This design was run with modified .lib files in place of the original ASAP7 PDK's. Gate delays, capacitances and power were changed (see the excerpt below), so these are not the results of the original ASAP7. The PDK's .lef, .gds and wire RC files are unchanged.

### config.mk
export PLATFORM = asap7
export DESIGN_NAME = ring_johnson_counter
export DESIGN_NICKNAME = d
export VERILOG_FILES = /design/src/rtl/ring_johnson_counter.sv
export SDC_FILE = /design/constraint.sdc
export NUM_CORES = 1
export LEC_CHECK = 0
export CORE_MARGIN = 1
export CORE_UTILIZATION = 49
export CORNER = TC
export CTS_CLUSTER_DIAMETER = 30
export DETAILED_ROUTE_END_ITERATION = 8
export DONT_BUFFER_PORTS = 1
export PLACE_DENSITY = 0.66
export SLEW_MARGIN = 20
export SYNTH_ARGS = -nofsm -noshare
export SYNTH_HDL_FRONTEND = slang
export SYNTH_SLANG_ARGS = --single-unit
export TC_NLDM_LIB_FILES = /design/modified/asap7sc7p5t_AO_RVT_TT_nldm_211120.lib /design/modified/asap7sc7p5t_INVBUF_RVT_TT_nldm_220122.lib /design/modified/asap7sc7p5t_OA_RVT_TT_nldm_211120.lib /design/modified/asap7sc7p5t_SIMPLE_RVT_TT_nldm_211120.lib /design/modified/asap7sc7p5t_SEQ_RVT_TT_nldm_220123.lib
### constraint.sdc
# times in ps, capacitances in fF
create_clock -name clk -period 290 [get_ports clk]
set_input_delay 29 -clock clk [delete_from_list [all_inputs] [get_ports clk]]
set_output_delay 29 -clock clk [all_outputs]
set_load 5 [all_outputs]
### src/rtl/ring_johnson_counter.sv
// ring_johnson_counter
//   Parametrised shift-register counter selectable at runtime between ring
//   (one-hot circulate) and Johnson (twisted ring) operation, with direction
//   control, clock enable, parallel load, illegal-state self-correction and a
//   wrap pulse marking arrival at the start state (only bit 0 set).
//
// Ports
//   clk      in   system clock, rising edge
//   rst      in   asynchronous active-low reset
//   en       in   advance one state this cycle
//   mode     in   0 = ring, 1 = Johnson
//   dir      in   0 = shift toward MSB, 1 = shift toward LSB
//   load     in   synchronous parallel load strobe
//   load_val in   [WIDTH] value to load
//   dout     out  [WIDTH] counter state (registered)
//   wrap     out  one-cycle pulse: a step just landed on the start state
//   fault    out  one-cycle pulse: illegal state or load value was corrected
module ring_johnson_counter #(
  parameter int unsigned WIDTH = 4
) (
  input  logic             clk,
  input  logic             rst,
  input  logic             en,
  input  logic             mode,
  input  logic             dir,
  input  logic             load,
  input  logic [WIDTH-1:0] load_val,
  output logic [WIDTH-1:0] dout,
  output logic             wrap,
  output logic             fault
);

  localparam logic [WIDTH-1:0] START = WIDTH'(1);

  // Ring: exactly one bit set. Johnson: at most one adjacent pair differs,
  // i.e. the pairwise-difference vector has at most one bit set.
  function automatic logic is_legal(input logic [WIDTH-1:0] v, input logic m);
    logic [WIDTH-2:0] diff;
    diff = v[WIDTH-1:1] ^ v[WIDTH-2:0];
    if (!m)
      return (v != '0) && ((v & (v - WIDTH'(1))) == '0);
    else
      return (diff & (diff - (WIDTH-1)'(1))) == '0;
  endfunction

  logic [WIDTH-1:0] stepped;
  logic [WIDTH-1:0] dout_nxt;
  logic             wrap_nxt;
  logic             fault_nxt;

  always_comb begin
    stepped = dout;
    unique case ({mode, dir})
      2'b00: stepped = {dout[WIDTH-2:0], dout[WIDTH-1]};
      2'b01: stepped = {dout[0], dout[WIDTH-1:1]};
      2'b10: stepped = {dout[WIDTH-2:0], ~dout[WIDTH-1]};
      2'b11: stepped = {~dout[0], dout[WIDTH-1:1]};
      default: stepped = dout;
    endcase
  end

  // Priority: correction of the current state, then load, then step, then hold.
  always_comb begin
    dout_nxt  = dout;
    wrap_nxt  = 1'b0;
    fault_nxt = 1'b0;
    if (!is_legal(dout, mode)) begin
      dout_nxt  = START;
      fault_nxt = 1'b1;
    end else if (load) begin
      if (is_legal(load_val, mode)) begin
        dout_nxt = load_val;
      end else begin
        dout_nxt  = START;
        fault_nxt = 1'b1;
      end
    end else if (en) begin
      dout_nxt = stepped;
      wrap_nxt = (stepped == START) && (dout != START);
    end
  end

  always_ff @(posedge clk or negedge rst) begin
    if (!rst) begin
      dout  <= START;
      wrap  <= 1'b0;
      fault <= 1'b0;
    end else begin
      dout  <= dout_nxt;
      wrap  <= wrap_nxt;
      fault <= fault_nxt;
    end
  end

endmodule

### asap7_excerpts/config.mk
# From asap7/config.mk (excerpt)
# A value set with ?= is a default, which the design's own settings replace.
export DONT_USE_CELLS          = *x1p*_ASAP7* *xp*_ASAP7*
export DONT_USE_CELLS          += SDF* ICG*
export PLACE_DENSITY ?= 0.60
export MIN_ROUTING_LAYER       ?= M2
export MIN_CLK_ROUTING_LAYER   ?= M4
export MAX_ROUTING_LAYER       ?= M7
### asap7_excerpts/tech.lef
# From asap7/lef/asap7_tech_1x_201209.lef (excerpt)
LAYER M1
  TYPE ROUTING ;
  DIRECTION VERTICAL ;
  PITCH 0.036 ;
  WIDTH 0.018 ;
END M1
LAYER M2
  TYPE ROUTING ;
  DIRECTION HORIZONTAL ;
  WIDTH 0.018 ;
  PITCH 0.045 0.036 ;
END M2
LAYER M3
  TYPE ROUTING ;
  DIRECTION VERTICAL ;
  PITCH 0.036 ;
  WIDTH 0.018 ;
END M3
LAYER M4
  TYPE ROUTING ;
  DIRECTION HORIZONTAL ;
  PITCH 0.048 ;
  WIDTH 0.024 ;
END M4
LAYER M5
  TYPE ROUTING ;
  DIRECTION VERTICAL ;
  PITCH 0.048 ;
  WIDTH 0.024 ;
END M5
LAYER M6
  TYPE ROUTING ;
  DIRECTION HORIZONTAL ;
  PITCH 0.064 ;
  WIDTH 0.032 ;
END M6
LAYER M7
  TYPE ROUTING ;
  DIRECTION VERTICAL ;
  PITCH 0.064 ;
  WIDTH 0.032 ;
  TYPE ROUTING ;
  DIRECTION VERTICAL ;
END M7
# From asap7/lef/asap7sc7p5t_28_R_1x_220121a.lef (excerpt)
SITE asap7sc7p5t
  CLASS CORE ;
  SIZE 0.054 BY 0.270 ;
END asap7sc7p5t
### asap7_excerpts/setRC.tcl
# From asap7/setRC.tcl (excerpt)
# Resistance in kohm and capacitance in fF, per um of wire. Final timing uses extracted values instead.
set_layer_rc -layer M2 -resistance 4.62311E-02 -capacitance 1.84542E-01
set_layer_rc -layer M3 -resistance 3.63251E-02 -capacitance 1.53955E-01
set_layer_rc -layer M4 -resistance 2.03083E-02 -capacitance 1.89434E-01
set_layer_rc -layer M5 -resistance 1.93005E-02 -capacitance 1.71593E-01
set_layer_rc -layer M6 -resistance 1.18619E-02 -capacitance 1.76146E-01
set_layer_rc -layer M7 -resistance 1.25311E-02 -capacitance 1.47030E-01
set_wire_rc -signal -resistance 3.23151E-02 -capacitance 1.73323E-01
set_wire_rc -clock -resistance 5.13971E-02 -capacitance 1.44549E-01
### asap7_excerpts/modified/cells.lib
/* modified .lib: these are not the original PDK's values */
/* An excerpt, not the whole library; the values are the modified ones that the flow read. Cells:
   for some kinds of gate, the type with the most instances after synthesis of the first run. Some
   cells of the worst setup path after layout of the first run are included. Delay tables are given
   for some arcs of that path, cut to the rows and columns near its slews and loads. Of an arc's
   conditions, only those that set its delay on the path are kept. Further tables are examples, with
   their first few index points only. All files have the units and conditions of the first. Other
   cells, attributes and tables are omitted. */
/* /design/modified/asap7sc7p5t_AO_RVT_TT_nldm_211120.lib (modified) */
library (asap7sc7p5t_AO_RVT_TT_nldm_211120) {
  delay_model : table_lookup;
  capacitive_load_unit (1,ff);
  leakage_power_unit : "1pW";
  time_unit : "1ps";
  voltage_unit : "1V";
  nom_voltage : 0.7;
  lu_table_template (delay_template_7x7_x1) {
    variable_1 : input_net_transition;
    variable_2 : total_output_net_capacitance;
  }
  cell (AO21x1_ASAP7_75t_R) {
    area : 0.08748;
    leakage_power () {
      value : 88.5731;
    }
    pin (Y) {
      direction : output;
      function : "(A1 * A2) + (B)";
    }
    pin (A1) {
      direction : input;
      capacitance : 0.66723;
      rise_capacitance : 0.66723;
      fall_capacitance : 0.656975;
    }
    pin (A2) {
      direction : input;
      capacitance : 0.684024;
      rise_capacitance : 0.684024;
      fall_capacitance : 0.683532;
    }
    pin (B) {
      direction : input;
      capacitance : 0.684884;
      rise_capacitance : 0.677412;
      fall_capacitance : 0.684884;
    }
  }
  cell (AO32x1_ASAP7_75t_R) {
    area : 0.11664;
    pin (Y) {
      direction : output;
      function : "(A1 * A2 * A3) + (B1 * B2)";
      timing () {
        related_pin : "B1";
        timing_sense : positive_unate;
        timing_type : combinational;
        when : "(A1 * A2 * !A3 * B2)";
        cell_fall (delay_template_7x7_x1) {
          index_1 ("10, 20");
          index_2 ("0.72, 1.44");
          values ( \
            "39.0014, 43.6587", \
            "42.8512, 47.3887" \
          );
        }
      }
    }
    pin (A1) {
      direction : input;
      capacitance : 0.602879;
      rise_capacitance : 0.598213;
      fall_capacitance : 0.602879;
    }
    pin (A2) {
      direction : input;
      capacitance : 0.500246;
      rise_capacitance : 0.500246;
      fall_capacitance : 0.495818;
    }
    pin (A3) {
      direction : input;
      capacitance : 0.558392;
      rise_capacitance : 0.558392;
      fall_capacitance : 0.553261;
    }
    pin (B1) {
      direction : input;
      capacitance : 0.531661;
      rise_capacitance : 0.531661;
      fall_capacitance : 0.531644;
    }
    pin (B2) {
      direction : input;
      capacitance : 0.48136;
      rise_capacitance : 0.48136;
      fall_capacitance : 0.474569;
    }
  }
}
/* /design/modified/asap7sc7p5t_INVBUF_RVT_TT_nldm_220122.lib (modified) */
library (asap7sc7p5t_INVBUF_RVT_TT_nldm_211120) {
  lu_table_template (delay_template_7x7_x1) {
    variable_1 : input_net_transition;
    variable_2 : total_output_net_capacitance;
  }
  cell (BUFx2_ASAP7_75t_R) {
    area : 0.0729;
    leakage_power () {
      value : 83.2199;
    }
    pin (Y) {
      direction : output;
      function : "A";
    }
    pin (A) {
      direction : input;
      capacitance : 0.523593;
      rise_capacitance : 0.523593;
      fall_capacitance : 0.523545;
    }
  }
  cell (BUFx3_ASAP7_75t_R) {
    area : 0.08748;
    pin (Y) {
      direction : output;
      function : "A";
      timing () {
        related_pin : "A";
        timing_sense : positive_unate;
        timing_type : combinational;
        cell_rise (delay_template_7x7_x1) {
          index_1 ("10, 20, 40");
          index_2 ("1.44, 2.88, 5.76, 11.52");
          values ( \
            "14.0286, 15.9925, 19.4519, 25.9174", \
            "16.7274, 18.6719, 22.108, 28.5042", \
            "21.0142, 23.0166, 26.5102, 32.987" \
          );
        }
      }
    }
    pin (A) {
      direction : input;
      capacitance : 0.616998;
      rise_capacitance : 0.616998;
      fall_capacitance : 0.616975;
    }
  }
  cell (INVx1_ASAP7_75t_R) {
    area : 0.04374;
    leakage_power () {
      value : 46.0429;
    }
    pin (Y) {
      direction : output;
      function : "!A";
    }
    pin (A) {
      direction : input;
      capacitance : 0.557935;
      rise_capacitance : 0.557935;
      fall_capacitance : 0.557682;
    }
  }
  cell (INVx4_ASAP7_75t_R) {
    area : 0.08748;
    pin (Y) {
      direction : output;
      function : "!A";
      timing () {
        related_pin : "A";
        timing_sense : negative_unate;
        timing_type : combinational;
        cell_fall (delay_template_7x7_x1) {
          index_1 ("5, 10, 20, 40");
          index_2 ("5.76, 11.52, 23.04");
          values ( \
            "7.92674, 12.501, 21.6364", \
            "9.62945, 14.2043, 23.3265", \
            "12.6693, 17.7061, 26.8821", \
            "16.8829, 23.6596, 33.9404" \
          );
        }
      }
    }
    pin (A) {
      direction : input;
      capacitance : 2.10281;
      rise_capacitance : 2.10249;
      fall_capacitance : 2.10281;
    }
  }
}
/* /design/modified/asap7sc7p5t_OA_RVT_TT_nldm_211120.lib (modified) */
library (asap7sc7p5t_OA_RVT_TT_nldm_211120) {
  lu_table_template (delay_template_7x7_x1) {
    variable_1 : input_net_transition;
    variable_2 : total_output_net_capacitance;
  }
  power_lut_template (power_template_7x7_x1) {
    variable_1 : input_transition_time;
    variable_2 : total_output_net_capacitance;
  }
  cell (OA211x2_ASAP7_75t_R) {
    area : 0.11664;
    pin (Y) {
      direction : output;
      function : "(A1 * B * C) + (A2 * B * C)";
      timing () {
        related_pin : "C";
        timing_sense : positive_unate;
        timing_type : combinational;
        when : "(A1 * !A2 * B)";
        cell_rise (delay_template_7x7_x1) {
          index_1 ("5, 10, 20");
          index_2 ("1.44, 2.88");
          values ( \
            "21.795, 25.1106", \
            "22.6386, 25.9614", \
            "24.1267, 27.4423" \
          );
        }
      }
    }
    pin (A1) {
      direction : input;
      capacitance : 0.502735;
      rise_capacitance : 0.497617;
      fall_capacitance : 0.502735;
    }
    pin (A2) {
      direction : input;
      capacitance : 0.532415;
      rise_capacitance : 0.532151;
      fall_capacitance : 0.532415;
    }
    pin (B) {
      direction : input;
      capacitance : 0.405626;
      rise_capacitance : 0.405626;
      fall_capacitance : 0.399175;
    }
    pin (C) {
      direction : input;
      capacitance : 0.416588;
      rise_capacitance : 0.416588;
      fall_capacitance : 0.407732;
    }
  }
  cell (OA21x2_ASAP7_75t_R) {
    area : 0.10206;
    leakage_power () {
      value : 87.1328;
    }
    pin (Y) {
      direction : output;
      function : "(A1 * B) + (A2 * B)";
      internal_power () {
        related_pin : "B";
        when : "(!A1 * A2)";
        rise_power (power_template_7x7_x1) {
          index_1 ("5, 10");
          index_2 ("1.44, 2.88");
          values ( \
            "0.0978302, 0.102558", \
            "0.0957446, 0.10033" \
          );
        }
      }
    }
    pin (A1) {
      direction : input;
      capacitance : 0.571325;
      rise_capacitance : 0.563559;
      fall_capacitance : 0.571325;
    }
    pin (A2) {
      direction : input;
      capacitance : 0.602438;
      rise_capacitance : 0.601442;
      fall_capacitance : 0.602438;
    }
    pin (B) {
      direction : input;
      capacitance : 0.589834;
      rise_capacitance : 0.589834;
      fall_capacitance : 0.582064;
    }
  }
}
/* /design/modified/asap7sc7p5t_SIMPLE_RVT_TT_nldm_211120.lib (modified) */
library (asap7sc7p5t_SIMPLE_RVT_TT_nldm_211120) {
  lu_table_template (delay_template_7x7_x1) {
    variable_1 : input_net_transition;
    variable_2 : total_output_net_capacitance;
  }
  power_lut_template (power_template_7x7_x1) {
    variable_1 : input_transition_time;
    variable_2 : total_output_net_capacitance;
  }
  cell (AND3x1_ASAP7_75t_R) {
    area : 0.08748;
    leakage_power () {
      value : 54.4104;
    }
    pin (Y) {
      direction : output;
      function : "(A * B * C)";
      timing () {
        related_pin : "A";
        timing_sense : positive_unate;
        timing_type : combinational;
        cell_rise (delay_template_7x7_x1) {
          index_1 ("5, 10, 20");
          index_2 ("0.72, 1.44, 2.88");
          values ( \
            "19.4938, 22.8602, 28.6172", \
            "20.6471, 24.0555, 29.7465", \
            "23.1979, 26.5084, 32.2554" \
          );
        }
      }
    }
    pin (A) {
      direction : input;
      capacitance : 0.672321;
      rise_capacitance : 0.671576;
      fall_capacitance : 0.672321;
    }
    pin (B) {
      direction : input;
      capacitance : 0.630437;
      rise_capacitance : 0.630437;
      fall_capacitance : 0.616855;
    }
    pin (C) {
      direction : input;
      capacitance : 0.629611;
      rise_capacitance : 0.629611;
      fall_capacitance : 0.614776;
    }
  }
  cell (MAJx2_ASAP7_75t_R) {
    area : 0.13122;
    leakage_power () {
      value : 180.91;
    }
    pin (Y) {
      direction : output;
      function : "(A * B) + (A * C) + (B * C)";
      timing () {
        related_pin : "A";
        timing_sense : positive_unate;
        timing_type : combinational;
        cell_rise (delay_template_7x7_x1) {
          index_1 ("5, 10, 20");
          index_2 ("1.44, 2.88");
          values ( \
            "25.5136, 30.0409", \
            "27.2504, 31.7687", \
            "31.0587, 35.5593" \
          );
        }
      }
    }
    pin (A) {
      direction : input;
      capacitance : 0.561761;
      rise_capacitance : 0.561419;
      fall_capacitance : 0.561761;
    }
    pin (B) {
      direction : input;
      capacitance : 1.06005;
      rise_capacitance : 1.05164;
      fall_capacitance : 1.06005;
    }
    pin (C) {
      direction : input;
      capacitance : 0.901469;
      rise_capacitance : 0.901469;
      fall_capacitance : 0.900687;
    }
  }
  cell (NAND2x1_ASAP7_75t_R) {
    area : 0.08748;
    leakage_power () {
      value : 42.8807;
    }
    pin (Y) {
      direction : output;
      function : "(!A) + (!B)";
      timing () {
        related_pin : "A";
        timing_sense : negative_unate;
        timing_type : combinational;
        cell_rise (delay_template_7x7_x1) {
          index_1 ("5, 10, 20");
          index_2 ("0.72, 1.44, 2.88");
          values ( \
            "15.3581, 19.7451, 28.3017", \
            "17.8969, 22.4279, 30.956", \
            "23.311, 27.7567, 36.3904" \
          );
        }
      }
      internal_power () {
        related_pin : "B";
        rise_power (power_template_7x7_x1) {
          index_1 ("5, 10");
          index_2 ("0.72, 1.44, 2.88");
          values ( \
            "0.108581, 0.1129, 0.116399", \
            "0.10431, 0.107694, 0.111608" \
          );
        }
      }
    }
    pin (A) {
      direction : input;
      capacitance : 1.20802;
      rise_capacitance : 1.20802;
      fall_capacitance : 1.16384;
    }
    pin (B) {
      direction : input;
      capacitance : 1.2082;
      rise_capacitance : 1.20639;
      fall_capacitance : 1.2082;
    }
  }
  cell (NOR2x1_ASAP7_75t_R) {
    area : 0.08748;
    leakage_power () {
      value : 55.8027;
    }
    pin (Y) {
      direction : output;
      function : "(!A * !B)";
      timing () {
        related_pin : "A";
        timing_sense : negative_unate;
        timing_type : combinational;
        cell_rise (delay_template_7x7_x1) {
          index_1 ("5, 10");
          index_2 ("0.72, 1.44");
          values ( \
            "14.0542, 18.3027", \
            "16.3311, 20.6131" \
          );
        }
      }
    }
    pin (A) {
      direction : input;
      capacitance : 1.08147;
      rise_capacitance : 1.04084;
      fall_capacitance : 1.08147;
    }
    pin (B) {
      direction : input;
      capacitance : 1.09855;
      rise_capacitance : 1.09855;
      fall_capacitance : 1.09589;
    }
  }
  cell (OR3x1_ASAP7_75t_R) {
    area : 0.08748;
    leakage_power () {
      value : 63.2234;
    }
    pin (Y) {
      direction : output;
      function : "(A) + (B) + (C)";
      timing () {
        related_pin : "C";
        timing_sense : positive_unate;
        timing_type : combinational;
        cell_fall (delay_template_7x7_x1) {
          index_1 ("10, 20, 40");
          index_2 ("0.72, 1.44, 2.88");
          values ( \
            "36.6332, 41.1652, 48.6625", \
            "39.2647, 43.7904, 51.2567", \
            "43.9115, 48.4818, 55.9997" \
          );
        }
      }
    }
    pin (A) {
      direction : input;
      capacitance : 0.703896;
      rise_capacitance : 0.703896;
      fall_capacitance : 0.7014;
    }
    pin (B) {
      direction : input;
      capacitance : 0.658144;
      rise_capacitance : 0.644674;
      fall_capacitance : 0.658144;
    }
    pin (C) {
      direction : input;
      capacitance : 0.658484;
      rise_capacitance : 0.643758;
      fall_capacitance : 0.658484;
    }
  }
  cell (TIEHIx1_ASAP7_75t_R) {
    area : 0.04374;
    leakage_power () {
      value : 0.543636;
    }
    pin (H) {
      direction : output;
      function : "1";
    }
  }
  cell (XNOR2x2_ASAP7_75t_R) {
    area : 0.16038;
    leakage_power () {
      value : 160.845;
    }
    pin (Y) {
      direction : output;
      function : "(A * B) + (!A * !B)";
      timing () {
        related_pin : "A";
        timing_sense : positive_unate;
        timing_type : combinational;
        when : "B";
        cell_rise (delay_template_7x7_x1) {
          index_1 ("5, 10");
          index_2 ("1.44, 2.88, 5.76");
          values ( \
            "31.0583, 36.2998, 45.3012", \
            "32.6959, 37.9367, 46.9399" \
          );
        }
      }
    }
    pin (A) {
      direction : input;
      capacitance : 1.04074;
      rise_capacitance : 1.03618;
      fall_capacitance : 1.04074;
    }
    pin (B) {
      direction : input;
      capacitance : 1.00617;
      rise_capacitance : 1.00617;
      fall_capacitance : 0.894274;
    }
  }
}
/* /design/modified/asap7sc7p5t_SEQ_RVT_TT_nldm_220123.lib (modified) */
library (asap7sc7p5t_SEQ_RVT_TT_nldm_220123) {
  lu_table_template (delay_template_7x7) {
    variable_1 : input_net_transition;
    variable_2 : total_output_net_capacitance;
  }
  power_lut_template (passive_power_template_7x1) {
    variable_1 : input_transition_time;
  }
  cell (DFFASRHQNx1_ASAP7_75t_R) {
    area : 0.37908;
    leakage_power () {
      value : 248.157;
    }
    pin (QN) {
      direction : output;
      function : "IQN";
      timing () {
        related_pin : "CLK";
        timing_sense : non_unate;
        timing_type : rising_edge;
        cell_rise (delay_template_7x7) {
          index_1 ("5, 10, 20");
          index_2 ("0.72, 1.44, 2.88");
          values ( \
            "67.1847, 73.9791, 85.1521", \
            "69.444, 76.2362, 87.4168", \
            "73.8396, 80.6545, 91.823" \
          );
        }
      }
    }
    pin (CLK) {
      direction : input;
      capacitance : 0.398093;
      rise_capacitance : 0.398093;
      fall_capacitance : 0.396543;
      internal_power () {
        when : "(!D * !RESETN * !SETN * !QN)";
        rise_power (passive_power_template_7x1) {
          index_1 ("5, 10");
          values ( \
            "0.267014, 0.264108" \
          );
        }
      }
    }
    pin (D) {
      direction : input;
      capacitance : 0.483044;
      rise_capacitance : 0.483044;
      fall_capacitance : 0.480529;
    }
    pin (RESETN) {
      direction : input;
      capacitance : 0.636219;
      rise_capacitance : 0.636219;
      fall_capacitance : 0.634099;
    }
    pin (SETN) {
      direction : input;
      capacitance : 0.928327;
      rise_capacitance : 0.926426;
      fall_capacitance : 0.928327;
    }
    ff (IQN,IQNN) {
      clear : "!SETN";
      clocked_on : "CLK";
      next_state : "!D";
      preset : "!RESETN";
    }
  }
}
Results with the modified .lib:
* Cells and area after synthesis of the first run, for the excerpt's cell types
** Instances and area
- INVx1 :: number 9, area of all instances 0.394 um^2
- NAND2x1 :: number 7, area of all instances 0.612 um^2
- DFFASRHQNx1 :: number 6, area of all instances 2.274 um^2
- OA21x2 :: number 6, area of all instances 0.612 um^2
- AND3x1 :: number 6, area of all instances 0.525 um^2
- OR3x1 :: number 6, area of all instances 0.525 um^2
- OA211x2 :: number 5, area of all instances 0.583 um^2
- AO21x1 :: number 5, area of all instances 0.437 um^2
- NOR2x1 :: number 5, area of all instances 0.437 um^2
- BUFx2 :: number 3, area of all instances 0.219 um^2
- XNOR2x2 :: number 2, area of all instances 0.321 um^2
- AO32x1 :: number 2, area of all instances 0.233 um^2
- MAJx2 :: number 1, area of all instances 0.131 um^2
- INVx4 :: number 1, area of all instances 0.087 um^2
- TIEHIx1 :: number 1, area of all instances 0.044 um^2
- types not in the excerpt (11) :: number 21, area of all instances 2.391 um^2
- all cells :: number 86, area of all instances 9.827 um^2

* Worst setup path after layout of the first run, arc by arc
With extracted wires. A load is pins plus wire; the timer also models wire resistance, so a delay can differ from the table's value at that load.
** Launch
- Path type :: reg-to-reg
- Launch clock arrival :: 27.5 ps
** Arcs
- DFFASRHQNx1 :: timing arc CLK -> QN, transitions rise -> rise, input wire delay 0.0 ps, input slew 8.6 ps, fanout 1, load capacitance 0.78 fF, arc delay 69.3 ps, output arrival 96.9 ps
- BUFx3 :: timing arc A -> Y, transitions rise -> rise, input wire delay 0.1 ps, input slew 25.2 ps, fanout 4, load capacitance 5.07 fF, arc delay 22.2 ps, output arrival 119.1 ps
- INVx4 :: timing arc A -> Y, transitions rise -> fall, input wire delay 0.5 ps, input slew 16.4 ps, fanout 7, load capacitance 10.05 fF, arc delay 13.9 ps, output arrival 133.5 ps
- OR3x1 :: timing arc C -> Y, transitions fall -> fall, input wire delay 0.6 ps, input slew 22.3 ps, fanout 1, load capacitance 0.57 fF, arc delay 38.9 ps, output arrival 173.0 ps
- AO32x1 :: timing arc B1 -> Y, transitions fall -> fall, input wire delay 0.0 ps, input slew 13.6 ps, fanout 1, load capacitance 1.03 fF, arc delay 42.3 ps, output arrival 215.4 ps
- OAI21x1 :: timing arc A2 -> Y, transitions fall -> rise, input wire delay 0.0 ps, input slew 18.2 ps, fanout 2, load capacitance 1.43 fF, arc delay 13.3 ps, output arrival 228.8 ps
- BUFx3 :: timing arc A -> Y, transitions rise -> rise, input wire delay 0.1 ps, input slew 19.0 ps, fanout 5, load capacitance 4.45 fF, arc delay 20.1 ps, output arrival 248.9 ps
- OA211x2 :: timing arc C -> Y, transitions rise -> rise, input wire delay 0.1 ps, input slew 14.7 ps, fanout 1, load capacitance 0.68 fF, arc delay 21.6 ps, output arrival 270.6 ps
** At the end point
- Arrival time :: 270.7 ps
- Required time :: 295.7 ps
- Path slack :: 25.0 ps

Results with the modified .lib:
==> results of run 1 <==
kinds of logic after synthesis:
kind of cell             synth area share
adder cells (fa/ha/maj)            0.0134
other                             0.00445
buffers and inverters               0.134
flip-flops                          0.231
AND/OR/NAND/NOR                     0.254
XOR/XNOR                           0.0653
AO/OA/AOI/OAI                       0.298
power by group through the flow:
stage	Sequential, mW	Clock, mW	Combinational [mW]
2_1_floorplan	0.0330	0	0.0576
3_3_place_gp	0.0294	0	0.0681
3_5_place_dp	0.0295	0	0.0683
4_1_cts	0.0292	0.0144	0.0693
5_1_grt	0.0294	0.0153	0.0726
6_report	0.0291	0.0141	0.0688
worst max-delay path: cells and delay by family (launching register included):
kind	cells	cell delay, ps
flops	1	69
compound gates	3	77
buf+inv	3	56
simple gates	1	39
registers in the layout, summed over array words and instances (netlist names):
register	count
dout	4
fault	1
wrap	1
per-stage QoR:
stage,instances,util,worst slack [ps],power (mW)
floorplan,91,-,1.75,0.0907
global placement,124,0.575,28.2,0.0976
detailed placement,124,0.575,25.3,0.0978
CTS,130,0.598,24.3,0.113
global route,130,0.598,18.0,0.117
finish,130,0.598,25.0,0.112
cell usage in the layout (no fill, tap or decap):
cell type	synthesis	routed
INVx4	1	1
MAJx2	1	1
AND3x1	6	6
BUFx3	0	7
AO32x1	2	2
INVx1	9	9
INVx6	1	1
TIEHIx1	1	6
AND2x2	2	2
DFFASRHQNx1	6	6
OAI21x1	4	4
XOR2x2	2	2
OR4x1	1	1
AOI21x1	4	4
OR3x1	6	6
AO21x1	5	5
AO22x1	1	1
INVx2	2	2
OA21x2	6	6
AND4x2	1	1
OA211x2	5	5
NOR2x1	5	5
XNOR2x2	2	2
NAND2x1	7	7
BUFx2	3	6
cell type report:
type	instances	area, um^2
tie	6	0.262
sequential	6	2.27
clock buffer	3	0.219
timing repair buffer	10	0.831
multi-input combinational	60	6.20
inverter	13	0.714
fill	108	7.70
tap	32	0.933
per-layer routing:
layer	part of all wire	wire length, um	GRT usage
M7	0	0	0
M6	0	0	0
M5	0.058	10	0.0277
M4	0.11	19	0.0170
M3	0.50	85	0.107
M2	0.32	55	0.125
final timing paths:
check,startpoint,endpoint,slack [ps],depth (start not counted)
min in group asynchronous,rst,fault,8,3
worst max-delay path,dout[1],dout[1],25,7
worst min register to register,dout[0],wrap,119,4
worst min-delay path,load,fault,5,2
max in group asynchronous,rst,dout[0],252,3
worst max register to register,dout[1],dout[1],25,7
timing repair:
item,in CTS,in global routing
gates resized for setup,0,0
endpoints found under the hold margin,6,0
hold buffers,3,0
==> flow_summary_export.csv, run 1 <==
group,metric,value,unit
run_status,status,"finished, final reports clean",
yosys,yosysWarnings,1,
clock_tree,clkLatencyLatePin,28,ps
route,post_drt_wl_per_cell,1.32,um
floorplanning,die_area,42.0,um^2
power,peakVddDrop,0.00314,V
worst_setup_path,path_cells,"BUFx3 -> INVx4 -> OR3x1 -> AO32x1 -> OAI21x1 -> BUFx3 -> OA211x2",
cells_and_area,final_area,11.4,um^2
route,drt_pass1_iterations,2,
yosys,synth-seq-cells,6,
power,comb_power_share,0.614,
yosys,synth_top_area_cell,"DFFASRHQNx1",
worst_setup_path,slowest_stage,"DFFASRHQNx1",
floorplanning,initial_core_util,0.514,
global_route,grt_pass1_wl,308,um
route,routed_wl,171,um
global_route,track_usage,0.0563,
placement,post-dp-hpwl,142,um
worst_setup_path,critical_path_class,"reg2reg",
power,seq_power_share,0.260,
sta,rsz0062_at_grt,"false",
yosys,async_flop_share,1.00,
sta,drv_slew,0,
power,p_switching,0.0536,mW
cells_and_area,area_growth,16.3,%
clock_tree,cts_root_buffer,"BUFx2",
worst_setup_path,critical_path_required,296,ps
power,switching_share,0.479,
sta,period_needed,265,ps
route,drtIter0Drc,13,
route,vias,754,
power,clkPwrFrac,0.126,
clock_tree,cts_max_path_buffers,2,
clock_tree,cts_buffers,3,
sta,max_freq,3.77,GHz
yosys,synth_area,9.83,um^2
yosys,syn-mean-instance-area,0.114,um^2
floorplanning,fp.dieW,6.48,um
sta,hold_violations,0,
global_route,grt_start_max_net_pins,12,
worst_setup_path,crit_path_end_kind,"flop",
yosys,yosys-top-cells-count,"INVx1, NAND2x1",
route,ant_nets,0,
sta,worst_slew_pin_slew,49.2,ps
worst_setup_path,cpMostUsedCell,"BUFx3",
worst_setup_path,slowest_delay,69,ps
yosys,yosysSeqAreaShare,0.231,
yosys,yosysUniqueCellTypes,26,
floorplanning,die_h,6.48,um
route,via_per_inst,5.80,
yosys,syn_inst,86,
global_route,grt_pass1_vias,732,
power,p_int,0.0584,mW
run,maxCapViolCount,0,
placement,placed_area,11.0,um^2
clock_tree,cts_setup_buffers,0,
worst_setup_path,critPathArrivalTime,271,ps
cells_and_area,drive_above_1_share,0.367,
power,powerDensity,9800,nW/um^2
sta,post-route-period-util,0.914,
sta,relSlewSlack,0.846,
placement,place.gp.congestion,0.474,
yosys,synth_area_leaders,"DFFASRHQNx1, NAND2x1, OA21x2, OA211x2, AND3x1",
yosys,synth_top_area_frac,0.231,
floorplanning,core_area,19.1,um^2
cells_and_area,nets,110,
hold_path,hp-class,"in2reg",
sta,fin_setup_tns,0,ps
worst_setup_path,worst_setup_path_start_kind,"flop",
sta,setup_viol,0,
clock_tree,cts_sinks,6,
global_route,globalRouteOverflowTotal,0,
placement,io_buffer_count,0,
sta,fin_skew,1.03,ps
yosys,synth_ff_type,"DFFASRHQNx1",
yosys,synth_most_common_cell,"INVx1",
route,drc,0,
sta,timing.hold.ws,4.64,ps
cells_and_area,antenna_cells,0,
floorplanning,rows,16,
floorplanning,ios,16,
worst_setup_path,path_max_fanout,7,
power,p_leak,5.38,nW
clock_tree,cts_tree,"done",
clock_tree,htree_levels,1,
clock_tree,clk_pin_slew,9,ps
Power figures use the tool's default switching activity.
==> run 2: changes to the inputs <==
CORE_ASPECT_RATIO = 1.2   (was unset)
Results with the modified .lib:
==> run 2 against run 1 <==
Net effect:
- count of clock-buffer cells in the layout is the same
- highest routed layer unchanged
- hold slack gained 1.1 ps
- global-route usage grew 0.38 points
- critical path depth shrank 3
- critical endpoint is now dout[3]
- register-to-register slack gained 2 ps
- sequential cell count is the same
- cell area grew 0.51%
- sequential share of layout area shrank 0.10 points
==> flow_summary_export.csv, run 2 (same netlist as run 1, synthesis figures left out) <==
group,metric,value,unit
global_route,grt_start_max_net_pins,12,
floorplanning,die_h,6.91,um
sta,period_needed,263,ps
cells_and_area,antenna_cells,0,
worst_setup_path,crit_path_end_kind,"flop",
route,wl_m4,22,um
floorplanning,ios,16,
route,drt_pass1_iterations,2,
worst_setup_path,critPathArrivalTime,270,ps
placement,post-dp-hpwl,162,um
placement,placed_cells,126,
route,drc,0,
floorplanning,rows,17,
worst_setup_path,r2r.worst_path.cells,4,
sta,fin_setup_tns,0,ps
clock_tree,clkLatencyLatePin,28,ps
clock_tree,cts_root_buffer,"BUFx2",
route,wl_m3,108,um
cells_and_area,fin_cells,132,
global_route,track_usage,0.0600,
worst_setup_path,critical_path_class,"reg2reg",
worst_setup_path,path_cells,"XNOR2x2 -> AO21x1 -> AO22x1 -> OA21x2",
cells_and_area,final_cell_mix,"INVx1, NAND2x1, BUFx3",
sta,relSlewSlack,0.736,
route,via_per_inst,6.08,
route,routed_wl,197,um
sta,max_freq,3.80,GHz
run,maxCapViolCount,0,
global_route,grt_pass1_vias,752,
route,drtIter0Drc,10,
floorplanning,core_area,18.6,um^2
sta,drv_slew,0,
sta,setup_viol,0,
cells_and_area,largest_reg_flops,4,
cells_and_area,drive_above_1_share,0.367,
cells_and_area,regMostFlops,"dout",
hold_path,whs_path_depth,2,
sta,rsz0062_at_grt,"false",
clock_tree,htree_levels,1,
floorplanning,fp.dieW,6.09,um
cells_and_area,largestRegisters,"dout (4), fault (1), wrap (1)",
cells_and_area,fillers,111,
worst_setup_path,slowest_delay,106,ps
floorplanning,die_area,42.0,um^2
power,powerDensity,9860,nW/um^2
cells_and_area,nets,110,
global_route,globalRouteOverflowTotal,0,
power,peakVddDrop,0.00314,V
route,ant_nets,0,
hold_path,hp-class,"in2reg",
global_route,grt_pass1_wl,319,um
route,vias,803,
worst_setup_path,slowest_stage,"DFFASRHQNx1",
clock_tree,cts_sinks,6,
sta,worst_slew_pin_slew,84.5,ps
placement,place.gp.congestion,0.505,
worst_setup_path,worst_setup_path_start_kind,"flop",
cells_and_area,seq_area,2.27,um^2
clock_tree,cts_max_path_buffers,2,
sta,post-route-period-util,0.908,
sta,hold_violations,0,
clock_tree,clk_pin_slew,9,ps
worst_setup_path,critical_path_required,297,ps
clock_tree,cts_buffers,3,
route,wl_m2,56,um
clock_tree,cts_tree,"done",
cells_and_area,final_common_cell,"INVx1",
power,p_leak,5.38,nW
floorplanning,initial_core_util,0.529,
sta,fin_skew,0.988,ps
run_status,status,"finished, final reports clean",
cells_and_area,area_growth,16.9,%
clock_tree,cts-resized-gates,0,
route,post_drt_wl_per_cell,1.49,um
cells_and_area,multiInputGateArea,6.20,um^2
placement,io_buffer_count,0,
worst_setup_path,path_max_fanout,5,
## run 2: cell counts in the layout (fill, tap and decap cells not counted)
No cell type changed its count.
## run 2: what timing repair did
action                    4_1_cts  5_1_grt
hold endpoints to repair        6        0
setup buffers                   0        0
hold buffers                    3        0
## run 2: worst max-delay path: cells and delay by family (launching register included)
family / cells / cell delay [ps]
xor+xnor: 1 / 59
flops: 1 / 106
compound gates: 3 / 76
## run 2: layout make-up
class	count	area share
multi-input combinational	60	0.539
sequential	6	0.198
tap	34	0.0863
timing repair buffer	10	0.0723
inverter	13	0.0622
tie	6	0.0228
clock buffer	3	0.0190
## run 2: path summary, 6_finish.rpt
| check | slack [ps] | to | from |
|---|---|---|---|
| worst min-delay path | 6 | fault | load |
| min in group asynchronous | 8 | dout[3] | rst |
| worst max-delay path | 27 | dout[3] | dout[0] |
| max in group asynchronous | 251 | dout[0] | rst |
| worst max register to register | 27 | dout[3] | dout[0] |
| worst min register to register | 119 | dout[3] | dout[3] |
## run 2: per-layer routing
metal,up-vias,global-route usage,part of all wire
M1,310,-,-
M2,428,0.109,0.28
M3,56,0.130,0.55
M6,0,0,0
M5,0,0.0198,0.051
M4,9,0.0326,0.11
M7,-,0,0
## run 2: stage by stage
step / instance area [um^2] / total power, mW / setup WS [ps] / util / hold slack (ps)
finish: 11.5 / 0.113 / 26.6 / 0.618 / 5.79
global route: 11.5 / 0.118 / 20.8 / 0.618 / 5.58
CTS: 11.5 / 0.114 / 27.4 / 0.618 / 4.76
detailed placement: 11.1 / 0.0983 / 28.9 / 0.595 / -5.45
global placement: 11.1 / 0.0982 / 27.7 / 0.595 / -5.37
floorplan: 10.0 / 0.0907 / 1.75 / - / -5.93
## run 2: report_power, final
part	total (mW)	internal (mW)	switching, mW	leakage (nW)
clock	0.0146	0.00703	0.00761	0.125
sequential	0.0315	0.0275	0.00396	0.845
combinational	0.0672	0.0238	0.0434	4.41
==> run 3: changes to the inputs <==
ABC_AREA = 1   (was unset)
Results with the modified .lib:
==> run 3 against run 2 <==
Net effect:
- power is 2.9% higher
- clock power increased by 3%
- wire length shrank 6.1%
- non-clock buffer count decreased by 1
- critical path type unchanged
- largest power group unchanged
- highest routed layer unchanged
==> flow_summary_export.csv, run 3 <==
group,metric,value,unit
run_status,status,"finished, final reports clean",
cells_and_area,nets,129,
yosys,synth_ff_type,"DFFASRHQNx1",
route,vias,767,
power,powerDensity,9150,nW/um^2
route,drc,0,
yosys,syn_inst,105,
worst_setup_path,r2r.worst_path.cells,7,
global_route,grt_pass1_vias,758,
yosys,synth-seq-cells,6,
global_route,grt_start_max_net_pins,11,
floorplanning,initial_core_util,0.512,
global_route,track_usage,0.0540,
sta,post-route-period-util,0.889,
worst_setup_path,critical_path_required,293,ps
placement,io_buffer_count,0,
worst_setup_path,worst_setup_path_start_kind,"flop",
placement,place_ws,31.1,ps
cells_and_area,largest_reg_flops,4,
route,wl_m2,65,um
floorplanning,die_area,46.5,um^2
route,post_drt_wl_per_cell,1.19,um
worst_setup_path,cp_top_family,"flip-flops",
cells_and_area,regMostFlops,"dout",
sta,worst_slack,32.1,ps
clock_tree,cts_buffers,3,
floorplanning,die_h,7.27,um
worst_setup_path,critical_path_class,"reg2reg",
sta,period_needed,258,ps
worst_setup_path,crit_start,"dout[2]",
cells_and_area,final_common_cell,"INVx1",
worst_setup_path,path_cells,"BUFx3 -> XOR2x1 -> OAI21x1 -> OAI21x1 -> OAI21x1 -> OAI21x1 -> OAI21x1",
sta,drv_slew,0,
yosys,synth_most_common_cell,"INVx1",
clock_tree,cts_sinks,6,
yosys,async_flop_share,1.00,
cells_and_area,drive_above_1_share,0.342,
yosys,yosys-top-cells-count,"INVx1, OAI21x1, AND2x2",
sta,fin_setup_tns,0,ps
sta,worst_slew_pin_slew,52.0,ps
sta,max_freq,3.88,GHz
worst_setup_path,critPathArrivalTime,261,ps
worst_setup_path,slowest_stage,"DFFASRHQNx1",
yosys,syn-mean-instance-area,0.108,um^2
yosys,synth_top_area_cell,"OAI21x1",
placement,place.gp.congestion,0.517,
clock_tree,cts_tree,"done",
route,wl_m4,16,um
worst_setup_path,path_max_fanout,8,
sta,relSlewSlack,0.838,
global_route,globalRouteOverflowTotal,0,
yosys,yosysUniqueCellTypes,23,
sta,setup_viol,0,
cells_and_area,final_cell_mix,"INVx1, OAI21x1, AND2x2, BUFx2",
clock_tree,cts-resized-gates,0,
cells_and_area,area_growth,12.2,%
route,drt_pass1_iterations,2,
route,routed_wl,185,um
cells_and_area,fin_cells,155,
hold_path,worstHoldStart,"en",
floorplanning,rows,19,
power,p_leak,6.01,nW
run,maxCapViolCount,0,
floorplanning,core_area,22.2,um^2
cells_and_area,antenna_cells,0,
hold_path,hp-class,"in2reg",
floorplanning,fp.dieW,6.39,um
clock_tree,htree_levels,1,
clock_tree,clkLatencyLatePin,28,ps
power,peakVddDrop,0.00302,V
sta,fin_skew,1.25,ps
yosys,synth_top_area_frac,0.246,
worst_setup_path,cp_num_buf_inv,1,
placement,placed_cells,148,
clock_tree,cts_max_path_buffers,2,
yosys,synth_area_leaders,"OAI21x1, DFFASRHQNx1, AND2x2, INVx1, BUFx12f",
clock_tree,cts_root_buffer,"BUFx2",
yosys,yosysSeqAreaShare,0.200,
sta,rsz0062_at_grt,"false",
global_route,grt_pass1_wl,318,um
sta,hold_violations,0,
route,ant_nets,0,
worst_setup_path,slowest_delay,90,ps
worst_setup_path,crit_path_end_kind,"flop",
cells_and_area,largestRegisters,"dout (4), fault (1), wrap (1)",
route,wl_m3,93,um
route,via_per_inst,4.95,
hold_path,whs_path_depth,2,
clock_tree,clk_pin_slew,10,ps
worst_setup_path,cpMostUsedCell,"OAI21x1",
route,drtIter0Drc,16,
yosys,synth_area,11.4,um^2
worst_setup_path,reg2reg_from,"dout[2]",
yosys,yosysWarnings,1,
placement,post-dp-hpwl,160,um
floorplanning,ios,16,
worst_setup_path,cp_num_cells,7,
==> run 3: layout make-up <==
class,instances,area [um^2]
inverters,32,1.65
multi-input cells,61,6.50
tie cells,6,0.262
repair buffers,9,0.729
clock buffers,3,0.219
well taps,38,1.11
fillers,137,9.42
flip-flops and latches,6,2.27
==> run 3: layer usage <==
metal  share of wire  GRT usage  up-vias
M1                 -          -      336
M2              0.35     0.0963      390
M3              0.50      0.117       32
M4             0.086     0.0259        9
M5             0.054     0.0248        0
M6                 0          0        0
M7                 0          0        -
==> run 3: where the power goes <==
part | internal (mW) | switching (mW) | leakage, nW
registers | 0.0252 | 0.00170 | 0.842
logic | 0.0231 | 0.0515 | 5.04
clock network | 0.00704 | 0.00806 | 0.125
total | 0.0553 | 0.0612 | 6.01
==> run 3: worst reg2reg max path: stages (launching register included) <==
cell and delay, ps:
DFFASRHQNx1 90, BUFx3 31, XOR2x1 38, OAI21x1 17, OAI21x1 23, OAI21x1 14, OAI21x1 11, OAI21x1 7
==> run 3: cell families after synthesis <==
group                  Yosys count  synth area share
AND/OR/NAND/NOR                 24             0.187
other                            1           0.00385
AO/OA/AOI/OAI                   34             0.341
buffers and inverters           37             0.223
flip-flops                       6             0.200
XOR/XNOR                         3            0.0436
==> run 3: timing repair <==
action	4_1_cts	5_1_grt
endpoints found under the hold margin	7	0
hold buffers	4	0
setup endpoints to repair	0	0
setup buffers	0	0
==> run 3: per-stage QoR <==
step	hold slack (ps)	total power [mW]	area (um^2)	util
2_1_floorplan	-5.93	0.100	11.6	-
3_3_place_gp	-5.37	0.101	12.2	0.552
3_5_place_dp	-5.52	0.101	12.2	0.552
4_1_cts	6.68	0.117	12.7	0.575
5_1_grt	6.99	0.122	12.7	0.575
6_report	6.27	0.117	12.7	0.575
==> run 3: path summary, 6_finish.rpt <==
path                       slack (ps)  endpoint
max in group asynchronous         252   dout[0]
hold / removal                      6   dout[1]
hold reg to reg                    87   dout[0]
setup / recovery                   32   dout[0]
min in group asynchronous           7   dout[1]
setup reg to reg                   32   dout[0]
